## src/rtl/condicionador_entrada.sv

```systemverilog
// Purpose: synchronize and debounce a push-button, capture a BCD digit from switches on each press.
// Latency: button held from before edge E0 -> insere/erro pulse after edge E(DEBOUNCE_CYCLES+1).
// Backpressure: none; insere/erro are single-cycle strobes the downstream lock must take as they come.
module condicionador_entrada #(
    parameter int DEBOUNCE_CYCLES = 4
) (
    input  logic       clk,
    input  logic       reset,
    input  logic       botao,
    input  logic [4:1] chaves,
    output logic       insere,
    output logic [4:1] numero,
    output logic       erro
);

    // Counter only has to reach DEBOUNCE_CYCLES-1, but size it for the full value.
    localparam int                CNT_W   = (DEBOUNCE_CYCLES < 2) ? 1 : $clog2(DEBOUNCE_CYCLES + 1);
    localparam logic [CNT_W-1:0]  CNT_MAX = CNT_W'(DEBOUNCE_CYCLES - 1);
    localparam logic [3:0]        MAX_BCD = 4'd9;

    // Two-flop synchronizers: _m is the metastability stage, _s the usable sample.
    logic             botao_m_q,  botao_m_d;
    logic             botao_s_q,  botao_s_d;
    logic [4:1]       chaves_m_q, chaves_m_d;
    logic [4:1]       chaves_s_q, chaves_s_d;

    // Debounce state.
    logic             estavel_q,  estavel_d;
    logic [CNT_W-1:0] cnt_q,      cnt_d;

    // Registered outputs.
    logic             insere_q,   insere_d;
    logic             erro_q,     erro_d;
    logic [4:1]       numero_q,   numero_d;

    // Asserted on the edge where the debounced level rises 0->1.
    logic             press;

    // Synchronizer next-state: shift the raw inputs through two stages.
    always_comb begin
        botao_m_d  = botao;
        botao_s_d  = botao_m_q;
        chaves_m_d = chaves;
        chaves_s_d = chaves_m_q;
    end

    // Debounce: the stable level only moves after DEBOUNCE_CYCLES consecutive disagreeing samples.
    always_comb begin
        estavel_d = estavel_q;
        cnt_d     = cnt_q;
        press     = 1'b0;
        if (botao_s_q == estavel_q) begin
            cnt_d = '0;
        end else if (cnt_q == CNT_MAX) begin
            estavel_d = botao_s_q;
            cnt_d     = '0;
            // Only the rising transition is a press; release is silent.
            press     = botao_s_q;
        end else begin
            cnt_d = cnt_q + 1'b1;
        end
    end

    // Press classification: valid BCD digit is captured, anything above 9 flags an error.
    always_comb begin
        insere_d = 1'b0;
        erro_d   = 1'b0;
        numero_d = numero_q;
        if (press) begin
            if (chaves_s_q <= MAX_BCD) begin
                insere_d = 1'b1;
                numero_d = chaves_s_q;
            end else begin
                erro_d   = 1'b1;
            end
        end
    end

    // State register with synchronous reset taking priority over every update.
    always_ff @(posedge clk) begin
        if (reset) begin
            botao_m_q  <= 1'b0;
            botao_s_q  <= 1'b0;
            chaves_m_q <= 4'b0000;
            chaves_s_q <= 4'b0000;
            estavel_q  <= 1'b0;
            cnt_q      <= '0;
            insere_q   <= 1'b0;
            erro_q     <= 1'b0;
            numero_q   <= 4'b0000;
        end else begin
            botao_m_q  <= botao_m_d;
            botao_s_q  <= botao_s_d;
            chaves_m_q <= chaves_m_d;
            chaves_s_q <= chaves_s_d;
            estavel_q  <= estavel_d;
            cnt_q      <= cnt_d;
            insere_q   <= insere_d;
            erro_q     <= erro_d;
            numero_q   <= numero_d;
        end
    end

    assign insere = insere_q;
    assign erro   = erro_q;
    assign numero = numero_q;

endmodule
```

## config.mk

```make
export PLATFORM = asap7
export DESIGN_NAME = condicionador_entrada
export DESIGN_NICKNAME = d
export VERILOG_FILES = /design/src/rtl/condicionador_entrada.sv
export SDC_FILE = /design/constraint.sdc
export NUM_CORES = 1
export LEC_CHECK = 0
export BUFFER_PORTS_ARGS = -buffer_cell BUFx2_ASAP7_75t_R
export CAP_MARGIN = 20
export CORE_ASPECT_RATIO = 1.5
export CORE_UTILIZATION = 30
export CORNER = WC
export CTS_CLUSTER_DIAMETER = 5
export CTS_CLUSTER_SIZE = 16
export DETAILED_ROUTE_END_ITERATION = 10
export PLACE_DENSITY_LB_ADDON = 0.2
export SETUP_SLACK_MARGIN = 15.0
export SYNTH_ARGS = -nofsm -noshare
export SYNTH_HDL_FRONTEND = slang
export SYNTH_SLANG_ARGS = --single-unit
```

## constraint.sdc

```tcl
# times in ps, capacitances in fF
create_clock -name clk -period 370 [get_ports clk]
set_input_delay 18.5 -clock clk [delete_from_list [all_inputs] [get_ports clk]]
set_output_delay 18.5 -clock clk [all_outputs]
set_load 10 [all_outputs]
```

==> Yosys cells after proc, flatten, opt, wreduce, memory -nomap -nowiden <==
Index checks and enable logic that the tools add are counted.
{ "op_classes": {"addsub": 1, "multipliers": 0, "div_mod_pow": 0, "n_lt_le_gt_ge": 1, "n_eq_ne": 2, "shifts": 0, "n_mux": 4, "n_bitwise": 2, "reduce_logical": 4} }
{ "op_table": {"columns": ["op", "count"], "rows": [
  ["less-or-equal comparator 4 bit (second input constant)", 1],
  ["two-way mux 1 bit", 4],
  ["AND reduction 2 bit", 2],
  ["adder 3 x 1 -> 3 bit (second input constant)", 1],
  ["== test 3 x 2 -> 1 bit (second input constant)", 1],
  ["OR reduction 3 bit", 1],
  ["inverter 1 bit", 2],
  ["OR reduction 2 bit", 1],
  ["== test 1 bit", 1]
]} }
{ "totals": {"register_bits": 20, "latchBits": 0, "ram_bits": 0, "mem_bits_ro": 0, "wordCells": 23, "mem_count": 0} }

==> Longest topological paths before layout <==
Gate-level depths: netlist of the first run.
{ "logic_depth": {"word_depth": 5, "mapped_depth": 6, "depth_no_buf": 4} }

==> Worst setup path after synthesis of the first run <==
No wires, ideal clock.
{ "synth_path": {"kind": "flip-flop to flip-flop", "start": "register cnt_q[0]", "end": "register numero_q, in the netlist numero[1]", "setup_ps": 26.8, "arrival_ps": 295.2, "t_required_ps": 343.2, "path_slack_ps": 48.0, "stages_incl_launch_ff": 7, "n_path_buf": 2, "synth_period_minus_slack_ps": 322.0, "path_cell_list": "DFFHQNx1 > NOR2x2 > AND4x1 > BUFx6f > AO21x1 > OA211x2 > BUFx6f"} }
{ "synth_between": {"elab_chain_len": 4} }
{ "synth_rtl": {"columns": ["item", "line", "source"], "rows": [
  ["start, declared", "29", "logic [CNT_W-1:0] cnt_q, cnt_d;"],
  ["start signal, assigned", "97", "cnt_q <= cnt_d;"],
  ["== test 3 x 2 -> 1 bit", "54", "end else if (cnt_q == CNT_MAX) begin"],
  ["two-way mux 1 bit", "54", null],
  ["two-way mux 1 bit", "52", "if (botao_s_q == estavel_q) begin"],
  ["AND reduction 2 bit (no line)", null, null],
  ["end signal, assigned", "100", "numero_q <= numero_d;"],
  ["end, declared", "34", "logic [4:1] numero_q, numero_d;"]
]} }
No other way between the ends.
A chain may end at the register's enable or synchronous reset.

==> Worst setup path in the final report of the first run <==
{ "layout_path": {"start": "register cnt_q[0]", "end": "register numero_q, in the netlist numero[4]"} }
The elaborated chain is that of the path after synthesis.

==> qor.log, run 1 <==
qor: detailed_routing.highest_layer M5
qor: placed_design.numPortBuffers 12
qor: timing.slew_headroom 57.36%
qor: timing.min_period 324.4 ps
qor: detailed_routing.wl_per_cell 0.8276 um
qor: worst_setup_path.criticalPathCategory flip-flop to flip-flop
qor: timing.timing.setup.tns 0 ps
qor: clocking.post_cts_resize_count 0
qor: clocking.tritoncts built
qor: placed_design.preCtsSetupSlack 51.18 ps
qor: synthesis.ys_ff_latch 20
qor: worst_setup_path.setup_slack_of_the_worst_register_to_register_path 46 ps
qor: die.core_area 33.36 um^2
qor: synthesis.post_synth.cell_area_avg 0.1475 um^2
qor: clocking.cts_buffer_depth 2
qor: clocking.numClockSinks 20
qor: timing.unrepaired_setup_endpoints_after_global_routing no
qor: detailed_routing.detailedRoute.firstIterationViolations 18
qor: hold_path.hold_path_class input pin to flip-flop
qor: power_and_ir_drop.sum_of_internal_switching_and_leakage_power 81.83 uW
qor: layout.final_design_area_no_fill 13.34 um^2
qor: placed_design.finalWeightedCongestion 0.4919
qor: worst_setup_path.timing.critical_path.cells NOR2x2, AND4x1, AO21x1, AND3x1
qor: hold_path.holdPathEnd chaves_s_q[3]
qor: timing.final.period_utilization 87.68%
qor: layout.num_antenna_cells 0
qor: detailed_routing.wl_m4 11 um
qor: die.floorplan.die_area 62.35 um^2
qor: timing.max_freq 3083 MHz
qor: detailed_routing.m2_length 47 um
qor: detailed_routing.router_iterations_before_antenna_repair 2
qor: placed_design.detailed_place_hpwl 83.80 um
qor: clocking.clock_tree.htree_level_count 1
qor: hold_path.worstHoldStart reset
qor: clocking.numCtsBuffers 3
qor: detailed_routing.m3_routed_wirelength 58 um
qor: global_route.grt_pass1_vias 557
qor: timing.fin_worst_skew 6.192 ps
qor: detailed_routing.vias 556
qor: detailed_routing.totalWireLength 120 um
qor: layout.final_nets 101
qor: clocking.clkLatencyLatePin 68 ps
qor: power_and_ir_drop.leakagePower 0.1511 uW
qor: clocking.cts_root_buffer BUFx2_ASAP7_75t_R
qor: power_and_ir_drop.power_per_cell_area 6134 nW/um^2
qor: synthesis.synth-seq-area-share 56.50%
qor: synthesis.ys.warnings.count 1
qor: global_route.grt_max_degree 15
qor: layout.layout_common_cells 27 x BUFx2_ASAP7_75t_R, 20 x DFFHQNx1_ASAP7_75t_R, 11 x INVx1_ASAP7_75t_R, 7 x AND3x1_ASAP7_75t_R, 6 x NOR2x1_ASAP7_75t_R
qor: worst_setup_path.cp.required 417 ps
qor: global_route.grt_pass1_wl 210 um
qor: global_route.grt_overflow 0
qor: worst_setup_path.crit_path_max_incr_delay 109 ps
qor: timing.hold_violations 0
qor: power_and_ir_drop.vdd_drop_max 2.253 mV
qor: die.floorplan.die.height 9.184 um
qor: timing.setup_viol_count_final 0
qor: worst_setup_path.r2r_start cnt_q[0]
qor: synthesis.synthesis.nets 77
qor: synthesis.netlist_area 10.32 um^2
qor: die.boundaryPins 13
qor: flow_run.max_capacitance_violation_total 0
qor: global_route.globalRouteTotalUtil 2.737%
qor: worst_setup_path.worst_path_max_delay_cell DFFHQNx1_ASAP7_75t_R
qor: placed_design.dpl-instance-area 12.13 um^2
qor: timing.timing.final.ws_setup 45.60 ps
qor: synthesis.synth_cell_type_count 17
qor: synthesis.syn-instance-count 70
qor: detailed_routing.post_drt_via_cell_ratio 3.834
qor: detailed_routing.antenna_left 0
qor: layout.syn2layout_area_growth 29.23%
qor: worst_setup_path.critical_path_peak_fanout 8
qor: worst_setup_path.r2r_end numero[4]
qor: timing.final-max-slew-violation-count 0
qor: timing.slew_of_the_pin_with_the_lowest_slew_margin 136.5 ps
qor: clocking.path_clk_slew 52 ps
qor: worst_setup_path.reg2reg_depth 4
qor: worst_setup_path.arrival 372 ps
qor: worst_setup_path.timing.critical_path.from_type flip-flop
qor: detailed_routing.detail_route.drc_violations 0
qor: hold_path.holdPathStages 4
qor: run_status.status completed
qor: die.standard_cell_row_count 26
qor: worst_setup_path.setup.worst_path.end_class flip-flop
qor: layout.commonest_non_fill_non_tap_cell_in_the_layout BUFx2_ASAP7_75t_R
qor: die.floorplan.initialDensity 30.95%
qor: die.die_w 6.789 um
qor: layout.layout-drive-gt1-share 44.09%
-- synthesized netlist by cell type --
| library cell | n | area, um^2 |
|---|---|---|
| AOI21x1_ASAP7_75t_R | 1 | 0.1166 |
| NOR2x1_ASAP7_75t_R | 6 | 0.5249 |
| XOR2x2_ASAP7_75t_R | 2 | 0.3208 |
| AOI211x1_ASAP7_75t_R | 1 | 0.1750 |
| NOR2x2_ASAP7_75t_R | 1 | 0.1458 |
| AND3x1_ASAP7_75t_R | 7 | 0.6124 |
| AO21x2_ASAP7_75t_R | 1 | 0.1021 |
| AND4x1_ASAP7_75t_R | 1 | 0.1021 |
| INVx1_ASAP7_75t_R | 11 | 0.4811 |
| OA21x2_ASAP7_75t_R | 1 | 0.1021 |
| BUFx2_ASAP7_75t_R | 2 | 0.1458 |
| NAND2x1_ASAP7_75t_R | 2 | 0.1750 |
| AO21x1_ASAP7_75t_R | 3 | 0.2624 |
| BUFx6f_ASAP7_75t_R | 3 | 0.4374 |
| AND2x2_ASAP7_75t_R | 5 | 0.4374 |
| DFFHQNx1_ASAP7_75t_R | 20 | 5.832 |
| OA211x2_ASAP7_75t_R | 3 | 0.3499 |
-- worst max path at each step --
stage	start	endpoint	slack, ps
2_1_floorplan	cnt_q[0]	numero[1]	48
3_3_place_gp	cnt_q[0]	numero[1]	54
3_5_place_dp	cnt_q[0]	numero[1]	51
4_1_cts	cnt_q[0]	numero[2]	45
5_1_grt	cnt_q[0]	numero[4]	35
6_report	cnt_q[0]	numero[4]	46
-- area by class of cell --
class / count / area (um^2)
multi-input cells: 34 / 3.426
repair buffers: 24 / 1.750
flip-flops and latches: 20 / 5.832
clock buffers: 4 / 0.3353
inverters: 11 / 0.4811
fillers: 160 / 20.02
well taps: 52 / 1.516
-- kinds of logic (layout without fill, tap and decap cells) --
kind of cell | Yosys count | count (layout) | share of synthesized area, %
simple gates | 22 | 22 | 19.35
flops | 20 | 20 | 56.50
buf+inv | 16 | 39 | 10.31
compound gates | 10 | 10 | 10.73
xor+xnor | 2 | 2 | 3.107
-- through the flow --
step	hold WS, ps	utilization (%)	cells
floorplan	28.13	-	70
global placement	53.85	36.36	129
detailed placement	54.00	36.36	129
CTS	19.75	39.99	145
global route	19.35	39.99	145
finish	19.32	39.99	145
-- sequential cells by signal, indices dropped and copies added (netlist names) --
register,cells
chaves_s_q,4
cnt_q,3
botao_s_q,1
numero,4
insere,1
botao_m_q,1
erro,1
chaves_m_q,4
estavel_q,1
-- critical path, delay by kind of cell, from the launching register on --
kind,cells,cell delay [ps]
simple gates,3,152
flops,1,109
compound gates,1,43
-- where the power goes --
| group | total, uW | switching [uW] | internal, uW |
|---|---|---|---|
| clock | 25.1 | 14.8 | 10.4 |
| sequential | 51.6 | 0.648 | 50.9 |
| combinational | 5.08 | 1.97 | 3.02 |
| total | 81.8 | 17.4 | 64.3 |
-- what timing repair did --
item                      in CTS  in global routing
setup buffers                  0                  0
hold buffers                  12                  0
hold endpoints to repair      11                  0
-- routing by layer --
| metal | up-vias | GRT usage (%) |
|---|---|---|
| M1 | 262 | - |
| M2 | 272 | 4.971 |
| M3 | 15 | 4.949 |
| M4 | 7 | 2.137 |
| M5 | 0 | 1.512 |
| M6 | 0 | 0 |
| M7 | - | 0 |
Power figures use the tool's default switching activity.
==> run 2: changes to the inputs <==
Settings changed: CORE_UTILIZATION 30 to 40, GPL_TIMING_DRIVEN set to 1, HOLD_SLACK_MARGIN set to 15.0.
==> run 2 against run 1 <==
- sequential share of layout area is 0.78 points higher
- core utilization increased by 14 points
- critical endpoint is now numero[2]
- register-to-register slack about the same
==> qor.log, run 2 (synthesis gave the netlist of run 1 again) <==
qor: worst_setup_path.arrival 372 ps
qor: power_and_ir_drop.clock_power_share 30.4%
qor: detailed_routing.detail_route.drc_violations 0
qor: clocking.cts_root_buffer BUFx2_ASAP7_75t_R
qor: worst_setup_path.critical_path_peak_fanout 8
qor: global_route.globalRouteTotalUtil 3.302%
qor: power_and_ir_drop.p_comb_share 6.2%
qor: worst_setup_path.setup_crit_start cnt_q[0]
qor: worst_setup_path.criticalPathCategory flip-flop to flip-flop
qor: timing.setup_viol_count_final 0
qor: timing.hold_violations 0
qor: power_and_ir_drop.power_per_cell_area 6218 nW/um^2
qor: worst_setup_path.timing.critical_path.cells NOR2x2, AND4x1, AO21x1, OA211x2
qor: detailed_routing.router_iterations_before_antenna_repair 1
qor: detailed_routing.m3_routed_wirelength 59 um
qor: layout.final_nets 101
qor: layout.num_antenna_cells 0
qor: hold_path.worstHoldStart reset
qor: die.standard_cell_row_count 22
qor: power_and_ir_drop.pwr-share-seq 63.3%
qor: detailed_routing.wl_per_cell 0.8540 um
qor: timing.final.period_utilization 87.80%
qor: detailed_routing.highest_layer M5
qor: die.die_w 6.147 um
qor: die.floorplan.die_area 50.53 um^2
qor: detailed_routing.vias 574
qor: worst_setup_path.cp_top_family simple AND/OR/NAND/NOR gates
qor: timing.slew_headroom 59.04%
qor: worst_setup_path.r2r_start cnt_q[0]
qor: clocking.numClockSinks 20
qor: flow_run.max_capacitance_violation_total 0
qor: power_and_ir_drop.sum_of_internal_switching_and_leakage_power 81.50 uW
qor: power_and_ir_drop.leakagePower 0.1511 uW
qor: layout.syn2layout_area_growth 26.97%
qor: timing.hold_ws 20.33 ps
qor: worst_setup_path.reg2reg_depth 4
qor: global_route.grt_max_degree 15
qor: layout.fin_cells 137
qor: timing.timing.setup.tns 0 ps
qor: worst_setup_path.crit_path_max_incr_delay 109 ps
qor: layout.multi_input_area 3.426 um^2
qor: placed_design.place_inst 121
qor: layout.layout-drive-gt1-share 44.09%
qor: timing.slew_of_the_pin_with_the_lowest_slew_margin 131.1 ps
qor: detailed_routing.totalWireLength 117 um
qor: worst_setup_path.worst-path-buf-inv 0
qor: detailed_routing.detailedRoute.firstIterationViolations 0
qor: power_and_ir_drop.power_switching_share 20.93%
qor: global_route.grt_overflow 0
qor: timing.unrepaired_setup_endpoints_after_global_routing no
qor: power_and_ir_drop.vdd_drop_max 2.149 mV
qor: die.floorplan.initialDensity 42.35%
qor: power_and_ir_drop.power_report.internal_total 64.30 uW
qor: detailed_routing.antenna_left 0
qor: clocking.numCtsBuffers 3
qor: clocking.tritoncts built
qor: hold_path.hold_path_class input pin to flip-flop
qor: hold_path.holdPathStages 4
qor: die.core_area 24.38 um^2
qor: layout.fill_cells 135
qor: clocking.cts_buffer_depth 2
qor: worst_setup_path.timing.critical_path.from_type flip-flop
qor: power_and_ir_drop.power.switching 17.06 uW
qor: placed_design.finalWeightedCongestion 0.4688
qor: worst_setup_path.setup.worst_path.end_class flip-flop
qor: clocking.path_clk_slew 50 ps
qor: placed_design.detailed_place_hpwl 88.20 um
qor: clocking.cts_setup_buffers 0
qor: die.floorplan.die.height 8.221 um
qor: timing.fin_worst_skew 5.463 ps
qor: worst_setup_path.cp.required 417 ps
qor: placed_design.numPortBuffers 12
qor: global_route.grt_pass1_vias 609
qor: layout.layout_common_cells 27 x BUFx2_ASAP7_75t_R, 20 x DFFHQNx1_ASAP7_75t_R, 11 x INVx1_ASAP7_75t_R, 7 x AND3x1_ASAP7_75t_R, 6 x NOR2x1_ASAP7_75t_R
qor: global_route.grt_pass1_wl 200 um
qor: timing.max_freq 3078 MHz
qor: worst_setup_path.number_of_stages_on_the_worst_setup_path 4
qor: clocking.clkLatencyLatePin 67 ps
qor: worst_setup_path.worst_path_max_delay_cell DFFHQNx1_ASAP7_75t_R
qor: detailed_routing.m2_length 38 um
qor: clocking.clock_tree.htree_level_count 1
qor: timing.final-max-slew-violation-count 0
qor: timing.min_period 324.9 ps
qor: layout.commonest_non_fill_non_tap_cell_in_the_layout BUFx2_ASAP7_75t_R
qor: detailed_routing.wl_m4 14 um
qor: layout.area.sequential 5.832 um^2
qor: run_status.status completed
qor: detailed_routing.post_drt_via_cell_ratio 4.190
qor: die.boundaryPins 13
run 2: worst paths after layout:
kind                         to  slack (ps)
setup reg to reg      numero[2]          45
hold / removal        botao_s_q          20
setup / recovery      numero[2]          45
hold reg to reg   chaves_s_q[3]          71
run 2: power groups by stage:
| stage | sequential, uW | combinational [uW] | clock, uW |
|---|---|---|---|
| 2_1_floorplan | 53.7 | 2.64 | 0 |
| 3_3_place_gp | 53.8 | 3.38 | 0 |
| 3_5_place_dp | 53.8 | 3.42 | 0 |
| 4_1_cts | 51.6 | 5.05 | 25.5 |
| 5_1_grt | 51.7 | 5.26 | 26.7 |
| 6_report | 51.6 | 5.07 | 24.8 |
run 2: worst min-delay path: stages:
cell and delay (ps):
BUFx2_ASAP7_75t_R 19, BUFx2_ASAP7_75t_R 24, BUFx2_ASAP7_75t_R 36, NOR2x1_ASAP7_75t_R 17
run 2: layout make-up:
type                       count  share of cell area (%)
timing repair buffer          24                   13.35
clock buffer                   4                   2.558
sequential                    20                   44.49
multi-input combinational     34                   26.14
inverter                      11                   3.671
tap                           44                   9.789
run 2: what timing repair did:
item,CTS,global route
hold buffers,12,0
endpoints found under the hold margin,11,0
resized for setup,0,0
run 2: stage by stage:
stage | area [um^2] | utilization, % | worst slack, ps
floorplan | 10.32 | - | 48.00
global placement | 11.90 | 48.80 | 53.51
detailed placement | 11.90 | 48.80 | 51.36
CTS | 13.11 | 53.77 | 43.71
global route | 13.11 | 53.77 | 37.17
finish | 13.11 | 53.77 | 45.15
run 2: metal layers:
layer / global-route usage [%] / vias to the layer above
M1: - / 262
M2: 4.600 / 284
M3: 6.737 / 19
M4: 2.285 / 9
M5: 2.607 / 0
M6: 0 / 0
M7: 0 / -
